### src/rtl/shifter_pipe_if.sv
// Handshake bundle for shifter_pipe: operand/tag request side and result side.
// The slave modport is the shifter's view; the master modport is the requester's.
interface shifter_pipe_if #(
  parameter int WIDTH = 32,
  parameter int TAG_W = 4
);
  logic             i_valid;
  logic             o_ready;
  logic [2:0]       i_sel;
  logic [WIDTH-1:0] i_shifter_a;
  logic [WIDTH-1:0] i_shifter_b;
  logic [TAG_W-1:0] i_tag;
  logic             o_valid;
  logic             i_ready;
  logic [WIDTH-1:0] o_data;
  logic [TAG_W-1:0] o_tag;

  modport slave (
    input  i_valid, i_sel, i_shifter_a, i_shifter_b, i_tag, i_ready,
    output o_ready, o_valid, o_data, o_tag
  );

  modport master (
    output i_valid, i_sel, i_shifter_a, i_shifter_b, i_tag, i_ready,
    input  o_ready, o_valid, o_data, o_tag
  );
endinterface

### src/rtl/shifter_pipe.sv
// Fully pipelined barrel shifter: stage k conditionally shifts/rotates by 2^k,
// with per-stage valid/ready backpressure, a sideband tag, and a synchronous flush.
module shifter_pipe #(
  parameter int WIDTH = 32,
  parameter int SHW   = $clog2(WIDTH),
  parameter int TAG_W = 4
) (
  input  logic           i_clk,
  input  logic           i_rst,
  input  logic           i_flush,
  shifter_pipe_if.slave  bus
);

  typedef enum logic [2:0] {
    MODE_SLL = 3'b000,
    MODE_SRL = 3'b001,
    MODE_SRA = 3'b010,
    MODE_ROL = 3'b011,
    MODE_ROR = 3'b100
  } mode_e;

  typedef struct packed {
    logic [WIDTH-1:0] data;
    logic [2:0]       mode;
    logic [SHW-1:0]   amt;
    logic             sign;
    logic [TAG_W-1:0] tag;
  } stage_t;

  stage_t         stage_q [SHW];
  logic [SHW-1:0] stage_valid;
  logic [SHW-1:0] stage_ready;
  logic           accept;

  function automatic logic [WIDTH-1:0] shift_step(
    input logic [WIDTH-1:0] d,
    input logic [2:0]       mode,
    input logic             sign,
    input int               amt
  );
    logic [WIDTH-1:0] r;
    case (mode)
      MODE_SLL: r = d << amt;
      MODE_SRL: r = d >> amt;
      MODE_SRA: r = sign ? ((d >> amt) | ~({WIDTH{1'b1}} >> amt)) : (d >> amt);
      MODE_ROL: r = (d << amt) | (d >> (WIDTH - amt));
      MODE_ROR: r = (d >> amt) | (d << (WIDTH - amt));
      default:  r = '0;
    endcase
    return r;
  endfunction

  // A stage may load when it is empty or when something ahead of it will move,
  // which collapses the ready chain into a running OR from the output backwards.
  always_comb begin : ready_chain
    logic r;
    stage_ready = '0;
    r = bus.i_ready;
    for (int k = SHW - 1; k >= 0; k--) begin
      r = r | ~stage_valid[k];
      stage_ready[k] = r;
    end
  end

  assign bus.o_ready = stage_ready[0] & ~i_flush & ~i_rst;
  assign accept      = bus.i_valid & bus.o_ready;

  for (genvar k = 0; k < SHW; k++) begin : g_stage
    localparam int STEP = 1 << k;

    stage_t in_s;
    stage_t nxt_s;
    stage_t q_s;
    logic   in_v;
    logic   q_v;

    if (k == 0) begin : g_head
      assign in_v       = accept;
      assign in_s.data  = (bus.i_sel > 3'd4) ? '0 : bus.i_shifter_a;
      assign in_s.mode  = bus.i_sel;
      assign in_s.amt   = bus.i_shifter_b[SHW-1:0];
      assign in_s.sign  = bus.i_shifter_a[WIDTH-1];
      assign in_s.tag   = bus.i_tag;
    end else begin : g_body
      assign in_v = stage_valid[k-1];
      assign in_s = stage_q[k-1];
    end

    always_comb begin
      nxt_s      = in_s;
      nxt_s.data = in_s.amt[k] ? shift_step(in_s.data, in_s.mode, in_s.sign, STEP) : in_s.data;
    end

    // Flush only drops valids; payload is don't-care once its valid is gone.
    always_ff @(posedge i_clk or posedge i_rst) begin
      if (i_rst) begin
        q_v <= 1'b0;
        q_s <= '0;
      end else if (i_flush) begin
        q_v <= 1'b0;
      end else if (stage_ready[k]) begin
        q_v <= in_v;
        if (in_v) begin
          q_s <= nxt_s;
        end
      end
    end

    assign stage_valid[k] = q_v;
    assign stage_q[k]     = q_s;
  end

  assign bus.o_valid = stage_valid[SHW-1];
  assign bus.o_data  = stage_q[SHW-1].data;
  assign bus.o_tag   = stage_q[SHW-1].tag;

  logic unused_bits;
  assign unused_bits = ^{bus.i_shifter_b[WIDTH-1:SHW], stage_q[SHW-1].mode,
                         stage_q[SHW-1].amt, stage_q[SHW-1].sign};

endmodule

### src/flat_wrapper.sv
// flat-port wrapper written by rule: the top's interface ports become plain ports
module shifter_pipe_flat 
#(
  parameter int WIDTH = 32,
  parameter int SHW   = $clog2(WIDTH),
  parameter int TAG_W = 4
)
  (i_clk, i_rst, i_flush, bus_i_valid, bus_i_sel, bus_i_shifter_a, bus_i_shifter_b, bus_i_tag, bus_i_ready, bus_o_ready, bus_o_valid, bus_o_data, bus_o_tag);
  shifter_pipe_if #(.WIDTH(WIDTH), .TAG_W(TAG_W)) bus_i ();
  input  logic i_clk;
  input  logic i_rst;
  input  logic i_flush;
  input wire logic [$bits(bus_i.i_valid)-1:0] bus_i_valid;
  input wire logic [$bits(bus_i.i_sel)-1:0] bus_i_sel;
  input wire logic [$bits(bus_i.i_shifter_a)-1:0] bus_i_shifter_a;
  input wire logic [$bits(bus_i.i_shifter_b)-1:0] bus_i_shifter_b;
  input wire logic [$bits(bus_i.i_tag)-1:0] bus_i_tag;
  input wire logic [$bits(bus_i.i_ready)-1:0] bus_i_ready;
  output wire logic [$bits(bus_i.o_ready)-1:0] bus_o_ready;
  output wire logic [$bits(bus_i.o_valid)-1:0] bus_o_valid;
  output wire logic [$bits(bus_i.o_data)-1:0] bus_o_data;
  output wire logic [$bits(bus_i.o_tag)-1:0] bus_o_tag;
  assign bus_i.i_valid = bus_i_valid;
  assign bus_i.i_sel = bus_i_sel;
  assign bus_i.i_shifter_a = bus_i_shifter_a;
  assign bus_i.i_shifter_b = bus_i_shifter_b;
  assign bus_i.i_tag = bus_i_tag;
  assign bus_i.i_ready = bus_i_ready;
  assign bus_o_ready = bus_i.o_ready;
  assign bus_o_valid = bus_i.o_valid;
  assign bus_o_data = bus_i.o_data;
  assign bus_o_tag = bus_i.o_tag;
  shifter_pipe #(.WIDTH(WIDTH), .SHW(SHW), .TAG_W(TAG_W)) u_core (.i_clk(i_clk), .i_rst(i_rst), .i_flush(i_flush), .bus(bus_i));
endmodule
### config.mk
export PLATFORM = asap7
export DESIGN_NAME = shifter_pipe_flat
export DESIGN_NICKNAME = d
export VERILOG_FILES = /design/src/rtl/shifter_pipe_if.sv /design/src/rtl/shifter_pipe.sv /design/src/flat_wrapper.sv
export SDC_FILE = /design/constraint.sdc
export NUM_CORES = 1
export LEC_CHECK = 0
export BUFFER_PORTS_ARGS = -buffer_cell BUFx2_ASAP7_75t_R
export CAP_MARGIN = 30
export CORE_ASPECT_RATIO = 1.2
export CORE_UTILIZATION = 40
export CORNER = TC
export DETAILED_ROUTE_END_ITERATION = 10
export GPL_ROUTABILITY_DRIVEN = 0
export GPL_TIMING_DRIVEN = 0
export PLACE_DENSITY_LB_ADDON = 0.1
export SKIP_CTS_REPAIR_TIMING = 1
export SLEW_MARGIN = 0
export SYNTH_ARGS = -nofsm -noshare
export SYNTH_HDL_FRONTEND = slang
export SYNTH_SLANG_ARGS = --single-unit
### constraint.sdc
# times in ps, capacitances in fF
create_clock -name i_clk -period 730 [get_ports i_clk]
set_clock_uncertainty 15 [all_clocks]
set_input_delay 146 -clock i_clk [delete_from_list [all_inputs] [get_ports i_clk]]
set_output_delay 146 -clock i_clk [all_outputs]
set_load 10 [all_outputs]
After elaboration in Yosys (flattened, before gate mapping)

Cells that the tools add are included.

Flip-flop bits (word level): 221
Bits of input ports: 76
Word-level logic and storage cells: 114

Magnitude comparators: 1
Equal/unequal tests: 20
Muxes and demuxes: 26
Bitwise gates (word level): 24
Reduce and logical (&&, ||, !) cells: 16

Operator list:

| cell                 | number |
|---|---|
| $pmux W32 S5         | 4 |
| $mux W32             | 11 |
| $pmux W32 S4         | 1 |
| $or A24 B32 Y32      | 1 |
| $or A28 B32 Y32      | 1 |
| $or A30 B32 Y32      | 1 |
| $or A31 B32 Y32      | 1 |
| $or A32 B1 Y32       | 1 |
| $or A32 B16 Y32      | 1 |
| $or A32 B2 Y32       | 1 |
| $or A32 B4 Y32       | 1 |
| $or A32 B8 Y32       | 1 |
| $eq A3 B2 Y1 const B | 10 |
| $eq A3 B1 Y1 const B | 5 |
| $eq A3 B3 Y1 const B | 5 |
| $logic_not A3 Y1     | 5 |
| $reduce_and A3 Y1    | 5 |
| $mux W1              | 10 |
| $reduce_bool A2 Y1   | 5 |
| $not A1 Y1           | 7 |
| $or A1 B1 Y1         | 5 |
| $and A1 B1 Y1        | 3 |
| $gt A3 B3 Y1 const B | 1 |
| $reduce_or A2 Y1     | 1 |

Depth between registers and ports, before layout

Gate-level depths: netlist of run 1.

Word-level depth: 11
Depth in mapped cells: 9
Gate-level depth less buffers: 5

Least setup slack after synthesis of run 1

OpenSTA, ideal clock, no wires.

Path type: input -> output
Start point: input bus_i_ready
End point: output bus_o_ready
Data arrival time: 298.3 ps
Data required time: 569.0 ps
Setup slack: 270.7 ps
Stages: 4
Cells stage by stage: OR5x1 > BUFx2 > OR2x2 > AND2x2

Longest elaborated chain between the ends: 7

RTL lines:

| what                        | line               | RTL |
|---|---|---|
| start: declaration          | flat_wrapper.sv:18 | `input wire logic [$bits(bus_i.i_ready)-1:0] bus_i_ready;` |
| $or A1 B1 Y1 (5 in series)  | shifter_pipe.sv:60 | `r = r \| ~stage_valid[k];` |
| $and A1 B1 Y1 (2 in series) | shifter_pipe.sv:65 | `assign bus.o_ready = stage_ready[0] & ~i_flush & ~i_rst;` |
| end: declaration            | flat_wrapper.sv:19 | `output wire logic [$bits(bus_i.o_ready)-1:0] bus_o_ready;` |

No other way between the ends.

Worst setup path in the final report of run 1

Same ends and word-level chain as after synthesis.

==> results of run 1 <==
==> cell type report <==
class | count | area, um^2
fillers | 2408 | 236
multi-input cells | 826 | 86.8
flip-flops and latches | 211 | 80.0
tie cells | 211 | 9.23
plain buffers | 104 | 8.12
repair buffers | 86 | 7.00
clock buffers | 20 | 5.10
well taps | 170 | 4.96
inverters | 97 | 4.32
clock inverters | 4 | 0.598
==> registers in the layout, indices dropped and copies added (netlist names) <==
register	count
u_core.g_stage.q_s	170
u_core.bus.o_tag	4
u_core.bus.o_valid	1
u_core.g_stage.q_v	4
u_core.bus.o_data	32
==> metal layers <==
layer / up-vias / routed length [um] / GRT usage, %
M7: - / 0 / 0
M5: 0 / 140 / 2.36
M3: 371 / 2330 / 21.9
M1: 4893 / - / -
M6: 0 / 0 / 0
M2: 7127 / 1460 / 18.4
M4: 83 / 162 / 1.37
==> synth_stat cells <==
| library cell | n |
|---|---|
| AOI211x1 | 12 |
| NAND3x2 | 1 |
| OAI22x1 | 101 |
| OR4x1 | 9 |
| AO32x1 | 28 |
| XOR2x2 | 2 |
| AND2x2 | 14 |
| BUFx4f | 1 |
| BUFx2 | 97 |
| TIEHIx1 | 1 |
| OR2x2 | 18 |
| AOI21x1 | 19 |
| OA211x2 | 15 |
| BUFx3 | 3 |
| AND3x1 | 60 |
| XNOR2x2 | 5 |
| NOR2x1 | 10 |
| AND2x4 | 1 |
| BUFx6f | 1 |
| NAND2x1 | 34 |
| OA22x2 | 5 |
| INVx1 | 97 |
| AO21x1 | 110 |
| OA21x2 | 233 |
| OAI21x1 | 17 |
| AOI221x1 | 5 |
| OR5x1 | 1 |
| DFFASRHQNx1 | 211 |
| BUFx12f | 2 |
| OR3x1 | 121 |
| AND4x1 | 4 |
| AO33x2 | 1 |
==> logic make-up after synthesis <==
kind of cell / synth area share (%)
AO/OA/AOI/OAI: 34.2
XOR/XNOR: 0.626
buffers and inverters: 6.90
flip-flops: 44.6
other: 0.0244
AND/OR/NAND/NOR: 13.6
==> path summary, 6_finish.rpt <==
| kind | start | endpoint | slack, ps |
|---|---|---|---|
| worst min register to register | u_core.bus.o_data[23] | u_core.bus.o_data[23] | 41 |
| min in group asynchronous | i_rst | u_core.g_stage[0].q_v | 67 |
| max in group asynchronous | i_rst | u_core.g_stage[2].q_s[25] | 473 |
| worst max register to register | u_core.bus.o_valid | u_core.g_stage[0].q_s[29] | 372 |
| worst min-delay path | u_core.bus.o_data[23] | u_core.bus.o_data[23] | 41 |
| worst max-delay path | bus_i_ready | bus_o_ready | 216 |
==> critical path: cells and delay by family <==
kind,cells,cell delay (ps)
AND/OR/NAND/NOR,3,113
buffers and inverters,3,92
==> power groups by stage <==
| stage | clock network (mW) | registers, mW | logic [mW] |
|---|---|---|---|
| 2_1_floorplan | 0 | 0.522 | 0.404 |
| 3_3_place_gp | 0 | 0.556 | 0.463 |
| 3_5_place_dp | 0 | 0.555 | 0.466 |
| 4_1_cts | 0.276 | 0.548 | 0.467 |
| 5_1_grt | 0.286 | 0.555 | 0.487 |
| 6_report | 0.271 | 0.547 | 0.467 |
==> cells in the final DEF (no fill, tap or decap), drive strengths merged, types with 15 or more instances in the layout <==
master / n
AND3: 60
OR2: 18
TIEHI: 211
DFFASRHQN: 211
OA211: 15
AOI21: 19
NAND2: 34
AO21: 110
OA21: 233
AND2: 15
OAI21: 17
INV: 100
OAI22: 101
OR3: 121
BUF: 210
AO32: 28
==> results.yml, run 1 <==
run_status:
  status: "complete, no violations"
global_routing:
  grt_pass1_vias: 11800
  grt-ovfl-total: 0
  track_usage_pct: 9.17
  grt_pass1_wl_um: 6400
  grt_start_max_net_pins: 85
clocking:
  cts_buffer_depth: 3
  insertion_delay_ps: 82
  cts_tree: "built"
  htree_levels: 1
  root_buffer: "BUFx8"
  cts_buffers: 14
  clk_pin_slew_ps: 16
  cts_num_sinks: 211
setup_path:
  r2r_cells: 6
  cp-start-kind: "primary input"
  path_class: "in2out"
  max_stage_delay_ps: 54
  path_cells: "BUFx2, OR5x1, BUFx2, OR2x2, AND2x2, BUFx2"
  cp.arrival_ps: 353
  crit_slowest_cell: "OR5x1"
  required_ps: 569
  end_kind: "output port"
  crit_top_cell: "BUFx2"
  path_max_fanout: 10
sta:
  setup_tns_ps: 0
  timing.final.ws_setup_ps: 216
  setup_viol: 0
  rsz0062_at_grt: "false"
  slew_headroom_pct: 56.4
  max_freq_mhz: 1950
  finalCritPeriodShare_pct: 70.4
  tightest_slew_ps: 140
  whs_ps: 41.2
  hold_viol: 0
  final_max_slew_viol_count: 0
  post-route-min-period_ps: 514
cells_and_area:
  finish.utilization_pct: 46.6
  synthToLayoutAreaGrowth_pct: 15.0
  final_area_um2: 206
  final_nets: 1627
  drive_gt1_share_pct: 32.7
  antennaDiodeCount: 0
  final_cells: 1729
pwr:
  clkPwrFrac_pct: 21.1
  switching_share_pct: 38.5
  seqPwrFrac_pct: 42.6
  combPwrFrac_pct: 36.3
  p_int_uw: 789
  power_density_mw_per_mm2: 6230
  power_mw: 1.28
  ir_drop_uv: 1690
  p_leak_nw: 146
  power.net_switching_uw: 494
floorplanning:
  rows: 85
  die_y_um: 25.2
  initial_core_util_pct: 40.5
  ioPinCount: 114
  core_area_um2: 442
  dieWidth_um: 21.3
  die_area_um2: 537
yosys:
  synth-seq-cells: 211
  synthTopCellsByArea: "DFFASRHQNx1 45%, OA21x2 13%, OAI22x1 8.2%"
  yosysTopAreaCell: "DFFASRHQNx1"
  yosysTopAreaCellShare_pct: 44.6
  syn_avg_cell_area_um2: 0.145
  yosys_warnings: 1
  syn_inst: 1239
  netlist_area_um2: 179
  synth_cell_types: 32
  ys_seq_area_share_pct: 44.6
hold_path:
  worstHoldPathCells: 1
  hold_path.class: "reg2reg"
drt:
  vias: 12500
  route.detailed.drc: 0
  wl_per_cell_um: 2.36
  vias_per_cell: 7.21
  postRouteAntennaNets: 0
  firstDrtPassIters: 4
  drtIter0Drc: 219
  wirelength_um: 4090
placed_design:
  dp_hpwl_um: 3410
  dp_slack_ps: 217
  postPlaceCellArea_um2: 200
  portBuffers: 84
  dp.cells: 1705
job:
  maxCapViolations: 0
(Power assumes the default switching activity.)
==> inputs of run 2 (changes only) <==
ABC_AREA = 1   (was default)
clock period = 537 ps   (was 730 ps; I/O delays follow)
==> run 2 against run 1 <==
Final cell count grew 17%. Flip-flop and latch count is the same. Setup slack lost 100 ps. Clock power grew 38%. Routed wire length grew 12%. Sequential power grew 20%. Sequential share of layout area shrank 3.8 points.
==> results.yml, run 2 <==
placed_design:
  dp_hpwl_um: 3970
  portBuffers: 86
  dp.cells: 2000
  postPlaceCellArea_um2: 223
hold_path:
  hold_path.class: "in2reg"
global_routing:
  grt_pass1_wl_um: 7190
  grt-ovfl-total: 0
  grt_pass1_vias: 12900
  grt_start_max_net_pins: 77
  track_usage_pct: 9.45
cells_and_area:
  synthToLayoutAreaGrowth_pct: 13.6
  antennaDiodeCount: 0
  finish.utilization_pct: 46.1
  mostFrequentLayoutCells: "294 x OAI21x1, 211 x DFFASRHQNx1, 211 x TIEHIx1"
  final_nets: 1912
  largest_reg_flops: 170
  max_flop_register: "u_core.g_stage.q_s"
  final_cells: 2023
  drive_gt1_share_pct: 14.9
  final_area_um2: 229
  layout_commonest_cell: "OAI21x1"
pwr:
  power.net_switching_uw: 784
  seqPwrFrac_pct: 36.4
  combPwrFrac_pct: 42.8
  p_leak_nw: 153
  power_density_mw_per_mm2: 7870
  clkPwrFrac_pct: 20.8
  ir_drop_uv: 3430
  switching_share_pct: 43.6
  p_int_mw: 1.02
clocking:
  cts_buffer_depth: 3
  cts_tree: "built"
  cts_num_sinks: 211
  htree_levels: 1
  clk_pin_slew_ps: 16
  root_buffer: "BUFx8"
  cts_buffers: 14
  insertion_delay_ps: 84
drt:
  drtIter0Drc: 150
  route.detailed.drc: 0
  firstDrtPassIters: 4
  postRouteAntennaNets: 0
  vias_per_cell: 6.75
  wirelength_um: 4590
  wl_per_cell_um: 2.27
  vias: 13700
yosys:
  ys_async_sr_fraction_pct: 100
  synthTopCellsByArea: "DFFASRHQNx1 40%, OAI21x1 17%, AO21x1 8.5%"
  syn_inst: 1522
  yosys_warnings: 1
  ys_seq_area_share_pct: 39.7
  yosysTopAreaCell: "DFFASRHQNx1"
  yosysMostFrequentCell: "OAI21x1"
  synth_common_cells: "294 x OAI21x1, 211 x DFFASRHQNx1, 196 x AO21x1"
  synth-seq-cells: 211
  netlist_area_um2: 201
  synth_flop_cell: "DFFASRHQNx1"
  synth_cell_types: 29
  syn_avg_cell_area_um2: 0.132
  yosysTopAreaCellShare_pct: 39.7
sta:
  max_freq_mhz: 2360
  final_max_slew_viol_count: 0
  finalCritPeriodShare_pct: 78.7
  hold_viol: 0
  whs_ps: 27.6
  setup_tns_ps: 0
  rsz0062_at_grt: "false"
  setup_viol: 0
  post-route-min-period_ps: 423
  tightest_slew_ps: 155
  slew_headroom_pct: 51.6
floorplanning:
  ioPinCount: 114
  core_area_um2: 496
  die_area_um2: 597
  die_y_um: 26.6
  rows: 90
  dieWidth_um: 22.5
  initial_core_util_pct: 40.6
setup_path:
  required_ps: 415
  cp-start-kind: "flip-flop"
  end_kind: "output port"
  r2r_slack_ps: 205
  path_class: "reg2out"
  cp.arrival_ps: 300
  path_max_fanout: 4
run_status:
  status: "complete, no violations"
job:
  maxCapViolations: 0
-- run 2: worst paths after layout --
| path | startpoint | cells past startpoint | endpoint |
|---|---|---|---|
| setup reg to reg | u_core.bus.o_valid | 6 | u_core.g_stage[0].q_s[40] |
| min in group asynchronous | i_rst | 2 | u_core.g_stage[1].q_s[2] |
| max in group asynchronous | i_rst | 3 | u_core.bus.o_data[3] |
| hold / removal | bus_i_shifter_b[4] | 3 | u_core.g_stage[0].q_s[9] |
| setup / recovery | u_core.bus.o_valid | 5 | bus_o_ready |
| hold reg to reg | u_core.bus.o_data[6] | 1 | u_core.bus.o_data[6] |
-- run 2: stage by stage --
stage                     setup slack [ps]  total power [mW]
after detailed placement               150              1.43
after floorplan                        133              1.30
after CTS                              107              1.81
after global placement                22.6              1.43
final                                  114              1.80
after global routing                  98.0              1.86
-- run 2: cells by family (layout without fill, tap and decap cells) --
kind of cell              after synthesis  count (layout)  share of synthesized area (%)
AOI/OAI and AO/OA                     689             689                           37.0
other                                   1             211                         0.0217
DFF                                   211             211                           39.7
buffers and inverters                 296             407                           8.53
and+or+nand+nor                       323             323                           14.5
xor gates and xnor gates                2               2                          0.159
-- run 2: area by class of cell --
cell class                      instances  area [um^2]
Fill cell                            2674          267
Multi-Input combinational cell       1014          104
Sequential cell                       211         80.0
Tie cell                              211         9.23
Buffer                                108         8.86
Inverter                              188         8.37
Timing Repair Buffer                   88         7.14
Clock buffer                           22         5.42
Tap cell                              180         5.25
Clock inverter                          1        0.350
-- run 2: power by group through the flow --
stage / Sequential (mW) / Combinational [mW] / Clock [mW]
after floorplan: 0.642 / 0.658 / 0
after global placement: 0.666 / 0.762 / 0
after detailed placement: 0.665 / 0.768 / 0
after CTS: 0.655 / 0.770 / 0.381
after global routing: 0.662 / 0.808 / 0.394
final: 0.654 / 0.770 / 0.375
-- run 2: critical path: stages (launching register included) --
cell and delay, ps:
DFFASRHQNx1 74, NOR2x2 28, NAND3x2 22, NOR2x1 18, AOI21x1 27, BUFx2 46
-- run 2: routing by layer --
layer,wire length (um),share of wire [%],track usage [%],up-vias
M1,-,-,-,5449
M2,1540,34,18.3,7694
M3,2690,59,23.1,439
M4,186,4.1,1.29,79
M5,162,3.5,2.42,0
M6,0,0,0,0
M7,0,0,0,-
==> inputs of run 3 (changes only) <==
ABC_AREA = 0   (was 1)
clock period = 430 ps   (was 537 ps; I/O delays follow)
==> run 3 against run 2 <==
Setup slack worse by 100 ps. Register-to-register slack worse by 140 ps. Combinational power grew 3.0%. Non-clock buffer count rose by 1. First-iteration DRC count rose by 55%. Global-route usage shrank 0.28 points. Design area down 9.6%. Critical path depth unchanged. Routed wire length fell by 11%. Sequential power up 42%. Flip-flop and latch count is the same. Clock power is 22% higher.
==> results.yml, run 3 (synthesized netlist as in run 1, its figures left out) <==
run_status:
  status: "complete, no violations"
floorplanning:
  die_area_um2: 537
  initial_core_util_pct: 40.5
  core_area_um2: 442
  die_y_um: 25.2
  dieWidth_um: 21.3
  rows: 85
  ioPinCount: 114
clocking:
  insertion_delay_ps: 82
  cts_buffers: 14
  cts_tree: "built"
  cts_buffer_depth: 3
  htree_levels: 1
  clk_pin_slew_ps: 16
  cts_num_sinks: 211
  root_buffer: "BUFx8"
global_routing:
  grt_pass1_wl_um: 6400
  grt_pass1_vias: 11800
  track_usage_pct: 9.17
  grt_start_max_net_pins: 85
  grt-ovfl-total: 0
pwr:
  p_leak_nw: 148
  power_density_mw_per_mm2: 10500
  ir_drop_uv: 2860
drt:
  vias_per_cell: 7.22
  wl_per_cell_um: 2.36
  wirelength_um: 4090
  wl_m2_um: 1450
  route.detailed.drc: 0
  postRouteAntennaNets: 0
  dr_wl_m3_um: 2340
  firstDrtPassIters: 4
  drtIter0Drc: 232
  m4_length_um: 166
  vias: 12500
cells_and_area:
  largest_reg_flops: 170
  synthToLayoutAreaGrowth_pct: 15.4
  mostFrequentLayoutCells: "233 x OA21x2, 211 x DFFASRHQNx1, 211 x TIEHIx1"
  antennaDiodeCount: 0
  final_nets: 1634
  max_flop_register: "u_core.g_stage.q_s"
  layout_commonest_cell: "OA21x2"
  final_cells: 1736
  drive_gt1_share_pct: 33.0
setup_path:
  required_ps: 329
  max_stage_delay_ps: 64
  cpLargestDelayFamily: "simple AND/OR/NAND/NOR gates"
  path_cells: "OR5x1, BUFx3, OR2x2, AND2x2, BUFx3"
  cp.arrival_ps: 317
  crit_top_cell: "BUFx3"
  crit_buf_inv: 2
  path_max_fanout: 10
  cp-start-kind: "flip-flop"
  r2r_slack_ps: 62
  end_kind: "output port"
  path_class: "reg2out"
  crit_slowest_cell: "DFFASRHQNx1"
sta:
  finalCritPeriodShare_pct: 97.2
  rsz0062_at_grt: "false"
  slew_headroom_pct: 55.8
  hold_viol: 0
  timing.final.ws_setup_ps: 11.9
  max_freq_mhz: 2390
  setup_viol: 0
  tightest_slew_ps: 141
  final_max_slew_viol_count: 0
  post-route-min-period_ps: 418
job:
  maxCapViolations: 0
placed_design:
  portBuffers: 84
  dp_hpwl_um: 3410
  dp.cells: 1705
  dp_slack_ps: 37.5
hold_path:
  hold_path.class: "in2async"
==> run 3: layout make-up <==
cell class | instances | area, um^2
timing repair buffer | 93 | 7.61
fill | 2411 | 236
inverter | 97 | 4.32
tap | 170 | 4.96
clock buffer | 20 | 5.10
sequential | 211 | 80.0
multi-input combinational | 826 | 86.8
clock inverter | 4 | 0.598
buffer | 104 | 8.14
tie | 211 | 9.23
==> run 3: metal layers <==
layer / global-route usage, % / part of all wire (%) / vias up
M6: 0 / 0 / 0
M2: 18.4 / 35 / 7143
M4: 1.37 / 4.1 / 80
M5: 2.36 / 3.4 / 0
M3: 21.9 / 57 / 397
M7: 0 / 0 / -
M1: - / - / 4907
==> run 3: path summary, 6_finish.rpt <==
kind	from	to	cells after the start
max in group asynchronous	i_rst	u_core.bus.o_data[9]	4
min reg2reg	u_core.bus.o_data[23]	u_core.bus.o_data[23]	1
max	u_core.bus.o_valid	bus_o_ready	5
min in group i_clk	bus_i_tag[2]	u_core.g_stage[0].q_s[2]	2
max reg2reg	u_core.bus.o_valid	u_core.g_stage[3].q_s[23]	8
min	i_rst	u_core.g_stage[0].q_v	2
==> run 3: power by group <==
part           switching (mW)  internal (mW)
sequential              0.198          0.729
combinational           0.434          0.358
clock                   0.206          0.253
total                   0.839           1.34
==> run 3: metrics by stage <==
| step | hold WS (ps) | util [%] | power [mW] | setup TNS, ps | cell area [um^2] |
|---|---|---|---|---|---|
| detailed placement | 42.4 | 45.3 | 1.73 | 0 | 200 |
| floorplan | 40.0 | - | 1.57 | 0 | 188 |
| CTS | -1.05 | 46.6 | 2.19 | -23.1 | 206 |
| global placement | 42.0 | 45.1 | 1.73 | -9360 | 199 |
| global route | 5.58 | 46.7 | 2.25 | 0 | 207 |
| finish | 8.20 | 46.7 | 2.18 | 0 | 207 |
